### config.mk
export PLATFORM = asap7
export DESIGN_NAME = deserializador
export DESIGN_NICKNAME = d
export VERILOG_FILES = /design/src/rtl/deserializador.sv
export SDC_FILE = /design/constraint.sdc
export NUM_CORES = 1
export LEC_CHECK = 0
export BUFFER_PORTS_ARGS = -buffer_cell BUFx4_ASAP7_75t_R
export CAP_MARGIN = 20
export CORE_MARGIN = 0.5
export CORE_UTILIZATION = 60
export CORNER = WC
export CTS_CLUSTER_DIAMETER = 8
export DETAILED_ROUTE_END_ITERATION = 10
export GPL_TIMING_DRIVEN = 1
export HOLD_SLACK_MARGIN = 8.0
export PLACE_DENSITY = 0.83
export SYNTH_ARGS = -nofsm -noshare
export SYNTH_HDL_FRONTEND = slang
export SYNTH_SLANG_ARGS = --single-unit
### constraint.sdc
# times in ps, capacitances in fF
create_clock -name clk -period 930 [get_ports clk]
set_input_delay 139.5 -clock clk [delete_from_list [all_inputs] [get_ports clk]]
set_output_delay 139.5 -clock clk [all_outputs]
set_load 0.5 [all_outputs]
### src/rtl/deserializador.sv
// Serial-to-parallel word recovery: aligns on a repeated COMMA idle word,
// then delivers every non-COMMA word MSB-first with a one-cycle valid strobe.
module deserializador #(
    parameter logic [7:0] COMMA      = 8'hBC,
    parameter int         LOCK_COUNT = 4
) (
    input  logic       clk,
    input  logic       reset_L,
    input  logic       data_in,
    output logic [7:0] data_out,
    output logic       valid_out,
    output logic       active_out
);

    typedef enum logic [1:0] {
        SEARCH,
        LOCKING,
        ACTIVE
    } state_t;

    localparam logic [3:0] LOCK_TARGET = 4'(LOCK_COUNT);

    state_t     state, state_nxt;
    // Only seven bits of history are kept: the eighth bit of the window is data_in itself.
    logic [6:0] sr;
    logic [2:0] bitcnt, bitcnt_nxt;
    logic [3:0] commacnt, commacnt_nxt;
    logic [3:0] cnt_inc;
    logic [7:0] data_nxt;
    logic       valid_nxt;
    logic [7:0] w;
    logic       boundary;
    logic       is_comma;

    assign w          = {sr, data_in};
    assign boundary   = (bitcnt == 3'd7);
    assign is_comma   = (w == COMMA);
    assign cnt_inc    = commacnt + 4'd1;
    assign active_out = (state == ACTIVE);

    always_ff @(posedge clk or negedge reset_L) begin
        if (!reset_L) begin
            state     <= SEARCH;
            sr        <= '0;
            bitcnt    <= '0;
            commacnt  <= '0;
            data_out  <= '0;
            valid_out <= 1'b0;
        end else begin
            state     <= state_nxt;
            sr        <= w[6:0];
            bitcnt    <= bitcnt_nxt;
            commacnt  <= commacnt_nxt;
            data_out  <= data_nxt;
            valid_out <= valid_nxt;
        end
    end

    always_comb begin
        state_nxt    = state;
        bitcnt_nxt   = bitcnt + 3'd1;
        commacnt_nxt = commacnt;
        data_nxt     = data_out;
        valid_nxt    = 1'b0;
        case (state)
            SEARCH: begin
                // A COMMA seen at any offset defines the boundary: the counter restarts from it.
                bitcnt_nxt = 3'd0;
                if (is_comma) begin
                    commacnt_nxt = 4'd1;
                    state_nxt    = LOCKING;
                end
            end
            LOCKING: begin
                if (boundary) begin
                    if (is_comma) begin
                        commacnt_nxt = cnt_inc;
                        if (cnt_inc == LOCK_TARGET) begin
                            state_nxt = ACTIVE;
                        end
                    end else begin
                        commacnt_nxt = 4'd0;
                        state_nxt    = SEARCH;
                    end
                end
            end
            ACTIVE: begin
                if (boundary && !is_comma) begin
                    data_nxt  = w;
                    valid_nxt = 1'b1;
                end
            end
            default: begin
                state_nxt = SEARCH;
            end
        endcase
    end

endmodule

# Word-level counts from Yosys, hierarchy flattened
# Index checks and enable logic that the tools add are counted.
# W data, S select, Z words.
# totals
ff_bits,25
in_bits,3
out_inout_bits,10
wordCells,36
# op_classes
n_addsub,2
eq_ne,8
mux,12
bitwise_logic,1
reduce_logical,7
# op_table
op,n
$mux W4,3
$eq A8 B8 Y1 const B,1
$mux W2,4
$pmux W4 S2,1
$pmux W2 S3,1
$add A4 B1 Y4 const B,1
$eq A4 B3 Y1 const B,1
$ne A2 B2 Y1 const B,2
$reduce_and A4 Y1,1
$add A3 B1 Y3 const B,1
$eq A3 B3 Y1 const B,1
$mux W3,1
$ne A3 B3 Y1 const B,1
$reduce_and A3 Y1,1
$eq A2 B1 Y1 const B,1
$eq A2 B2 Y1 const B,1
$logic_not A2 Y1,1
$mux W1,2
$reduce_and A2 Y1,1
$reduce_bool A2 Y1,1
$logic_and A1 B1 Y1,1
$logic_not A1 Y1,1
$not A1 Y1,1

# Longest topological paths before layout
# Gate-level depths: netlist (run 1).
# depth
ltp_word,6
depth_mapped,8
depth_no_buf,7

# Worst setup path before layout (run 1)
# OpenSTA, ideal clock, no wires.
# synth_timing
path_type,input-to-reg
start,in data_in
end,reg commacnt[2]
setup_ps,39.2
t_arrival_ps,458.9
required_time_ps,890.8
slack_ps,431.9
path_stages,5
n_path_buf,0
path_cell_list,OR4x1 > OR5x1 > OR3x1 > OR5x1 > OAI21x1
# synth_between
elab_chain_len,4
word_cells_on_any_way,6
cone_classes,eq/ne (2); mux (3); reduce/logical (1)
# synth_rtl
item,line,rtl
start: declaration,9,"input logic data_in,"
$eq A8 B8 Y1 (*),37,assign is_comma = (w == COMMA);
$mux W4,76,if (is_comma) begin
$mux W4,75,if (boundary) begin
$pmux W4 S2,65,case (state)
end signal: assignment,53,commacnt <= commacnt_nxt;
end: declaration,27,"logic [3:0] commacnt, commacnt_nxt;"
# Every way passes the cells marked *; elsewhere a longest branch is shown, timed or not. The select of a mux whose other input is x is not followed.
# A chain may end at the register's enable or synchronous reset.

# Worst setup path after layout (run 1)
# layout_timing
start,reg sr[2]
end,reg commacnt[2]
# layout_between
elab_chain_len,4
word_cells_on_any_way,6
cone_classes,eq/ne (2); mux (3); reduce/logical (1)
# layout_rtl
item,line,rtl
start: declaration,25,logic [6:0] sr;
start signal: assignment,51,sr <= w[6:0];
$eq A8 B8 Y1 (*),37,
$mux W4,76,
$mux W4,75,
$pmux W4 S2,65,
# Marked as above.

==> run_results.csv, run 1 <==
group,metric,value,unit
detailed_routing,viasPerCell,5.57,
detailed_routing,wire_per_inst,1.23,um
critical_path,end_kind,"flop",
clock_tree,clkLatencyLatePin,73,ps
yosys,ys_warn_count,1,
detailed_routing,dr.pass1.iters,2,
clock_tree,numCtsBuffers,3,
yosys,synth.top_cell.area_share,0.595,
yosys,ys_ff_latch,25,
yosys,synthSimpleGateAreaFrac,0.168,
clock_tree,root_buffer,"BUFx2",
sta,worstMarginPinSlew,102,ps
die,die-area,37.8,sq um
sta,finalSetupTns,0,ps
sta,whs,67.8,ps
placed_design,dp_hpwl,171,um
yosys,post-synth-top-area-cell,"DFFASRHQNx1",
layout,syn2layout_area_growth,21.7,%
detailed_routing,drc,0,
yosys,synth_comb_area_leader,"simple AND/OR/NAND/NOR gates",
power,p_per_area,1980,nW/um^2
worst_hold_path,min_path_cells,1,
critical_path,path_class,"reg -> reg",
layout,final_core_util,0.785,
power,ir_worst_vdd,1220,uV
sta,hold_viol,0,
grt,grt_pass1_vias,937,
placed_design,portBuffers,12,
yosys,synth_xor_xnor_area_share,0.0101,
critical_path,crit_path_max_fanout,6,
clock_tree,clockBufferDepth,2,
critical_path,arrival,535,ps
yosys,synth_ff_type,"DFFASRHQNx1",
grt,grtUsagem3,0.169,
yosys,synth_compound_area_frac,0.137,
critical_path,reg2reg_depth,5,
grt,gr-usage-m4,0.0201,
grt,overflow,0,
grt,grt_max_degree,26,
sta,period_needed,493,ps
yosys,syn-cell-area,15.9,sq um
clock_tree,clock-sinks,25,
detailed_routing,drt_iter0_markers,24,
clock_tree,ctsResizeCount,0,
worst_hold_path,hold_path_class,"in -> reg",
die,ios,13,
die,initial_utilization,0.645,
clock_tree,cts_hold_buf,0,
detailed_routing,drt_wl_total,216,um
detailed_routing,via_count,980,
sta,timing.fmax,2.03,GHz
sta,relSlewSlack,0.682,
sta,rsz0062_at_grt,"no",
detailed_routing,drtAntennaViolNets,0,
yosys,syn_area_per_cell,0.155,sq um
outcome,status,"finished, final reports clean",
grt,busiest_layer,"M2",
clock_tree,clk_pin_slew_worst_paths,64,ps
clock_tree,cts_max_level,1,
yosys,synth-async-reset-ratio,1.00,
die,core,24.7,sq um
die,die_y,6.15,um
clock_tree,cts_setup_buffers,0,
yosys,ys_seq_area_frac,0.595,
clock_tree,cts_tree,"done",
sta,fin_skew,8.90,ps
grt,grt_pass1_wl,393,um
layout,final_net_count,144,
grt,grt_util_m2,0.214,
yosys,yosys-top-cells-area,"DFFASRHQNx1 60%, OA21x2 6.4%, INVx1 6.3%, NAND2x1 4.9%, OAI21x1 2.9%",
die,num_rows,18,
flow_run,drv_cap,0,
die,fp.dieW,6.15,um
yosys,yosys.cell_types.count,21,
critical_path,cp.required,972,ps
sta,setup_viol,0,
yosys,synthAdderAreaFrac,0,
layout,nFillCells,115,
placed_design,gp_congestion,0.532,
layout,antennaDiodeCount,0,
sta,final_max_slew_viol_count,0,
yosys,syn_inst,103,
grt,grt.total_usage,0.0853,
power,power_leakage,179,nW
layout,layout-drive-gt1-share,0.243,
critical_path,worstSetupStartpointType,"flop",
sta,final.period_utilization,0.530,
synth_stat cells (2+ instances only):
cell	n
AND2x2	4
AND3x1	3
AO21x1	3
BUFx2	2
DFFASRHQNx1	25
INVx1	23
NAND2x1	9
NOR2x1	3
OA21x2	10
OAI21x1	4
OR3x1	3
OR4x1	4
OR5x1	2
flip-flops by register name, summed over array words and instances, names as in the netlist:
signal	count
commacnt	4
bitcnt	3
data_out	8
valid_out	1
state	2
sr	7
path summary, 6_finish.rpt:
check                                          endpoint            start  slack [ps]
min in group asynchronous       data_out[4]$_DFFE_PN0P_          reset_L          68
worst max register to register  commacnt[2]$_DFFE_PN0P_  sr[2]$_DFF_PN0_         437
worst max-delay path            commacnt[2]$_DFFE_PN0P_  sr[2]$_DFF_PN0_         437
worst min-delay path                    sr[0]$_DFF_PN0_          data_in          68
max in group asynchronous       data_out[2]$_DFFE_PN0P_          reset_L         827
worst min register to register          sr[6]$_DFF_PN0_  sr[5]$_DFF_PN0_          79
per-layer routing:
layer | wire (um) | vias to the layer above
M7 | 0 | -
M6 | 0 | 0
M5 | 4 | 0
M4 | 22 | 8
M3 | 115 | 59
M2 | 74 | 538
M1 | - | 375
report_power, final:
| group | switching, W | total [W] | internal (W) |
|---|---|---|---|
| clock | 0.00000709 | 0.0000132 | 0.00000615 |
| combinational | 0.00000249 | 0.00000493 | 0.00000232 |
| sequential | 0.00000111 | 0.0000201 | 0.0000190 |
| total | 0.0000107 | 0.0000383 | 0.0000274 |
layout by cell type, fill, tap and decap left out:
master       Yosys  layout
TIEHIx1          1      25
XOR2x2           1       1
AND2x2           4       4
BUFx10           0       1
AOI211x1         1       1
OAI21x1          4       4
OR4x1            4       4
NOR2x1           3       3
INVx3            1       1
BUFx2            2       3
AND3x1           3       3
OR4x2            1       1
OR3x1            3       3
OR5x1            2       2
AO21x1           3       3
OA33x2           1       1
INVx1           23      23
AOI21x1          1       1
OA21x2          10      10
DFFASRHQNx1     25      25
BUFx4            0      12
NAND2x1          9       9
critical path, cell delays in order (launching register included):
cell         delay [ps]
DFFASRHQNx1         119
OR4x1                64
OR5x1               103
OR3x1                75
OR5x1                83
OAI21x1              15
cells by family after synthesis:
kind of cell,after synthesis
buffers and inverters,27
AND/OR/NAND/NOR,29
other,1
XOR/XNOR,1
AO/OA/AOI/OAI,20
flip-flops,25
layout make-up:
cell class | count | area, sq um | share of cell area
flip-flops and latches | 25 | 9.48 | 0.489
multi-input cells | 50 | 5.03 | 0.260
repair buffers | 12 | 1.22 | 0.0632
tie cells | 25 | 1.09 | 0.0564
inverters | 24 | 1.08 | 0.0557
well taps | 36 | 1.05 | 0.0542
clock buffers | 4 | 0.423 | 0.0218
per-stage QoR:
| step | area [sq um] | power (W) | std cells | setup slack (ps) |
|---|---|---|---|---|
| floorplan | 17.0 | 0.0000239 | 127 | 432 |
| global placement | 19.0 | 0.0000254 | 172 | 386 |
| detailed placement | 19.0 | 0.0000256 | 172 | 380 |
| CTS | 19.4 | 0.0000384 | 176 | 439 |
| global route | 19.4 | 0.0000395 | 176 | 425 |
| finish | 19.4 | 0.0000383 | 176 | 437 |
(Power assumes the default switching activity.)
==> run 2, diff against run 1 <==
Settings changed: CORE_UTILIZATION 60 to 51, PLACE_DENSITY 0.83 to 0.75.
Clock period 930 ps to 410 ps, I/O delays scaled along.
==> run_results.csv, run 2 (synthesis gave the netlist of run 1 again) <==
group,metric,value,unit
outcome,status,"finished, violations left",
outcome,failed_checks,"negative setup slack",
die,die-area,43.4,sq um
layout,layout-drive-gt1-share,0.363,
sta,period_needed,431,ps
layout,final_cell_mix,"25 x DFFASRHQNx1, 25 x TIEHIx1, 23 x INVx1",
detailed_routing,dr_wl_m3,116,um
power,power_leakage,214,nW
layout,syn2layout_area_growth,33.0,%
sta,setup_viol,11,
clock_tree,clkLatencyLatePin,72,ps
sta,timing.fmax,2.32,GHz
clock_tree,clock-sinks,25,
grt,grt_pass1_wl,375,um
sta,final_max_slew_viol_count,0,
sta,timing.final.ws_setup,-20.7,ps
detailed_routing,wl_m4,20,um
die,fp.dieW,6.59,um
clock_tree,cts_tree,"done",
detailed_routing,drt_wl_total,227,um
layout,reg_top3,"data_out (8), sr (7), commacnt (4)",
critical_path,end_kind,"flop",
placed_design,portBuffers,12,
worst_hold_path,hold_path_class,"in -> async",
layout,antennaDiodeCount,0,
die,die_y,6.59,um
detailed_routing,via_count,1063,
sta,worstMarginPinSlew,93.0,ps
sta,rsz0062_at_grt,"yes",
clock_tree,clk_pin_slew_worst_paths,60,ps
grt,grt.total_usage,0.0692,
grt,grt_max_degree,26,
clock_tree,root_buffer,"BUFx2",
layout,largest_register_ffs,8,
clock_tree,cts_max_level,1,
placed_design,place_area,20.0,sq um
critical_path,crit_path_max_fanout,6,
detailed_routing,drc,0,
sta,finalSetupTns,-95.9,ps
grt,overflow,0,
die,ios,13,
sta,relSlewSlack,0.709,
flow_run,drv_cap,0,
detailed_routing,dr.pass1.iters,3,
critical_path,worstSetupStartpointType,"flop",
sta,hold_viol,0,
clock_tree,clockBufferDepth,2,
detailed_routing,drt_iter0_markers,27,
detailed_routing,drtAntennaViolNets,0,
placed_design,gp_congestion,0.476,
die,core,29.7,sq um
sta,final.period_utilization,1.05,
detailed_routing,wire_per_inst,1.14,um
clock_tree,numCtsBuffers,3,
power,p_per_area,3880,nW/um^2
layout,regMostFlops,"data_out",
detailed_routing,viasPerCell,5.32,
grt,grt_pass1_vias,946,
critical_path,cp.required,452,ps
layout,finalInstanceArea,21.2,sq um
sta,whs,11.1,ps
sta,fin_skew,7.66,ps
die,initial_utilization,0.535,
die,num_rows,20,
critical_path,path_class,"reg -> reg",
placed_design,dp_hpwl,165,um
power,ir_worst_vdd,2320,uV
critical_path,arrival,473,ps
layout,final_net_count,164,
detailed_routing,wl_m2,85,um
detailed_routing,top_layer_used,"M5",
## run 2: final cells by class
cell class	instances	area, sq um
Sequential cell	25	9.48
Fill cell	151	8.57
Multi-Input combinational cell	50	5.26
Timing Repair Buffer	31	2.70
Tap cell	40	1.17
Inverter	24	1.11
Tie cell	25	1.09
Clock buffer	4	0.292
Timing Repair inverter	1	0.0729
## run 2: worst max-delay path, stage by stage, from the launching register on
cell and delay [ps]:
DFFASRHQNx1 105, OR4x1 62, OR5x1 73, OR3x1 68, OR5x1 76, OAI21x1 15
## run 2: repair_timing
action / in CTS / in global routing
setup buffers: 1 / 3
setup endpoints to repair: 10 / 13
pin swaps: 1 / 1
hold buffers: 2 / 0
gates cloned: 0 / 1
endpoints found under the hold margin: 26 / 0
gates resized for setup: 0 / 7
## run 2: per-stage QoR
step / power (W) / setup WS, ps / std cells / util
finish: 0.0000820 / -20.7 / 200 / 0.712
floorplan: 0.0000541 / -30.5 / 127 / -
detailed placement: 0.0000590 / -19.5 / 189 / 0.673
global route: 0.0000850 / -31.2 / 200 / 0.712
global placement: 0.0000589 / -12.8 / 189 / 0.673
CTS: 0.0000820 / -18.3 / 196 / 0.690
## run 2: final timing paths
check,from,end,slack [ps],cells after the start
hold / removal,reset_L,commacnt[3]$_DFFE_PN0P_,11,2
hold reg to reg,sr[5]$_DFF_PN0_,sr[6]$_DFF_PN0_,74,1
setup reg to reg,sr[3]$_DFF_PN0_,commacnt[2]$_DFFE_PN0P_,-21,5
min in group clk,data_in,sr[0]$_DFF_PN0_,18,2
max in group asynchronous,reset_L,data_out[2]$_DFFE_PN0P_,360,2
setup / recovery,sr[3]$_DFF_PN0_,commacnt[2]$_DFFE_PN0P_,-21,5
## run 2: power breakdown
group	switching (W)	internal (W)	leakage, nW	total [W]
Sequential	0.00000144	0.0000430	56.8	0.0000445
Clock	0.0000156	0.00000776	3.77	0.0000233
Combinational	0.00000727	0.00000680	154	0.0000142
## run 2: layer usage
layer,vias to the layer above,track usage
M7,-,0
M6,0,0
M5,0,0.0275
M4,11,0.0199
M3,60,0.134
M2,577,0.162
M1,415,-
==> run 3, diff against run 2 <==
Settings changed: GPL_TIMING_DRIVEN 1 to 0, RECOVER_POWER set to 50.
==> run_results.csv, run 3 (synthesis gave the netlist of run 1 again) <==
group,metric,value,unit
outcome,failed_checks,"negative setup slack",
grt,grt_pass1_wl,416,um
worst_hold_path,hold_path_class,"in -> reg",
detailed_routing,drt_iter0_markers,13,
die,die_y,6.59,um
layout,antennaDiodeCount,0,
layout,syn2layout_area_growth,35.1,%
layout,final_cell_mix,"25 x DFFASRHQNx1, 25 x TIEHIx1, 23 x INVx1",
critical_path,r2r_end,"commacnt[2]$_DFFE_PN0P_",
clock_tree,cts_max_level,1,
detailed_routing,drtAntennaViolNets,0,
placed_design,pre_cts_slack,-53.6,ps
sta,period_needed,435,ps
layout,nFillCells,153,
sta,timing.final.ws_setup,-24.7,ps
sta,timing.fmax,2.30,GHz
die,ios,13,
sta,final.period_utilization,1.06,
detailed_routing,via_count,1033,
grt,overflow,0,
power,finalPower,0.0000827,W
clock_tree,root_buffer,"BUFx2",
critical_path,path_class,"reg -> reg",
clock_tree,clockBufferDepth,2,
critical_path,crit_path_max_fanout,6,
detailed_routing,drt_wl_total,230,um
detailed_routing,wire_per_inst,1.14,um
die,fp.dieW,6.59,um
critical_path,cp.required,453,ps
detailed_routing,wl_m2,91,um
critical_path,end_kind,"flop",
sta,worstMarginPinSlew,156,ps
die,core,29.7,sq um
layout,layout-drive-gt1-share,0.385,
grt,grt.total_usage,0.0755,
detailed_routing,drc,0,
power,ir_worst_vdd,3380,uV
worst_hold_path,hold_path_end,"sr[0]$_DFF_PN0_",
worst_hold_path,worstHoldStart,"data_in",
critical_path,reg2reg_depth,5,
clock_tree,cts_tree,"done",
layout,reg_top3,"data_out (8), sr (7), commacnt (4)",
grt,grt_pass1_vias,1007,
clock_tree,clock-sinks,25,
sta,whs,14.4,ps
sta,relSlewSlack,0.514,
outcome,status,"finished, violations left",
sta,finalSetupTns,-78.5,ps
sta,setup_viol,9,
power,p_per_area,3840,nW/um^2
layout,final_net_count,165,
critical_path,r2r-start,"sr[2]$_DFF_PN0_",
die,initial_utilization,0.535,
die,num_rows,20,
detailed_routing,dr.pass1.iters,2,
placed_design,portBuffers,12,
clock_tree,numCtsBuffers,3,
critical_path,arrival,478,ps
grt,grt_max_degree,26,
flow_run,drv_cap,0,
detailed_routing,viasPerCell,5.14,
critical_path,worstSetupStartpointType,"flop",
die,die-area,43.4,sq um
sta,rsz0062_at_grt,"yes",
detailed_routing,dr_wl_m3,118,um
sta,hold_viol,0,
placed_design,gp_congestion,0.483,
sta,final_max_slew_viol_count,0,
sta,fin_skew,8.55,ps
layout,largest_register_ffs,8,
placed_design,dp_hpwl,162,um
layout,regMostFlops,"data_out",
clock_tree,clk_pin_slew_worst_paths,67,ps
power,power_leakage,229,nW
clock_tree,clkLatencyLatePin,74,ps
worst_hold_path,min_path_cells,2,
critical_path,r2r_slack,-25,ps
detailed_routing,wl_m4,14,um
run 3: power by group:
| group | leakage (nW) | internal, W | switching, W |
|---|---|---|---|
| clock network | 4.24 | 0.00000702 | 0.0000170 |
| registers | 56.8 | 0.0000430 | 0.00000150 |
| logic | 168 | 0.00000663 | 0.00000725 |
run 3: worst max-delay path by stage:
stage,from,to,cells past startpoint
final,sr[2]$_DFF_PN0_,commacnt[2]$_DFFE_PN0P_,5
after global routing,sr[2]$_DFF_PN0_,commacnt[2]$_DFFE_PN0P_,5
after CTS,sr[2]$_DFF_PN0_,commacnt[2]$_DFFE_PN0P_,5
after detailed placement,sr[2]$_DFF_PN0_,commacnt[2]$_DFFE_PN0P_,5
after global placement,sr[2]$_DFF_PN0_,commacnt[2]$_DFFE_PN0P_,5
after floorplan,sr[2]$_DFF_PN0_,commacnt[2]$_DFFE_PN0P_,5
run 3: worst max-delay path, stage by stage (launching register included):
cell and delay (ps):
DFFASRHQNx1 107, OR4x1 62, OR5x1 73, OR3x2 70, OR5x1 75, OAI21x1 17
run 3: metrics by stage:
step | cells | utilization | area (sq um)
4_1_cts | 196 | 0.705 | 21.0
5_1_grt | 201 | 0.723 | 21.5
3_3_place_gp | 179 | 0.651 | 19.4
2_1_floorplan | 127 | - | 17.0
6_report | 201 | 0.723 | 21.5
3_5_place_dp | 179 | 0.651 | 19.4
run 3: final cells by class:
type	count	area, sq um	share of cell area
Sequential cell	25	9.48	0.441
Multi-Input combinational cell	50	5.35	0.249
Timing Repair Buffer	31	2.80	0.130
Tap cell	40	1.17	0.0542
Inverter	24	1.09	0.0508
Tie cell	25	1.09	0.0508
Clock buffer	3	0.219	0.0102
Buffer	2	0.219	0.0102
Clock inverter	1	0.0875	0.00407
run 3: metal layers:
metal | vias to the layer above | share of wire | GRT usage
M4 | 7 | 0.061 | 0.0179
M3 | 40 | 0.51 | 0.153
M1 | 417 | - | -
M6 | 0 | 0 | 0
M7 | - | 0 | 0
M2 | 569 | 0.40 | 0.180
M5 | 0 | 0.022 | 0.0224
run 3: repair_timing:
item,in CTS,in global routing
pin swaps,3,4
gates resized for setup,6,4
hold buffers,2,1
setup buffers,11,4
gates cloned,1,0
endpoints found under the hold margin,26,16
setup endpoints to repair,12,12
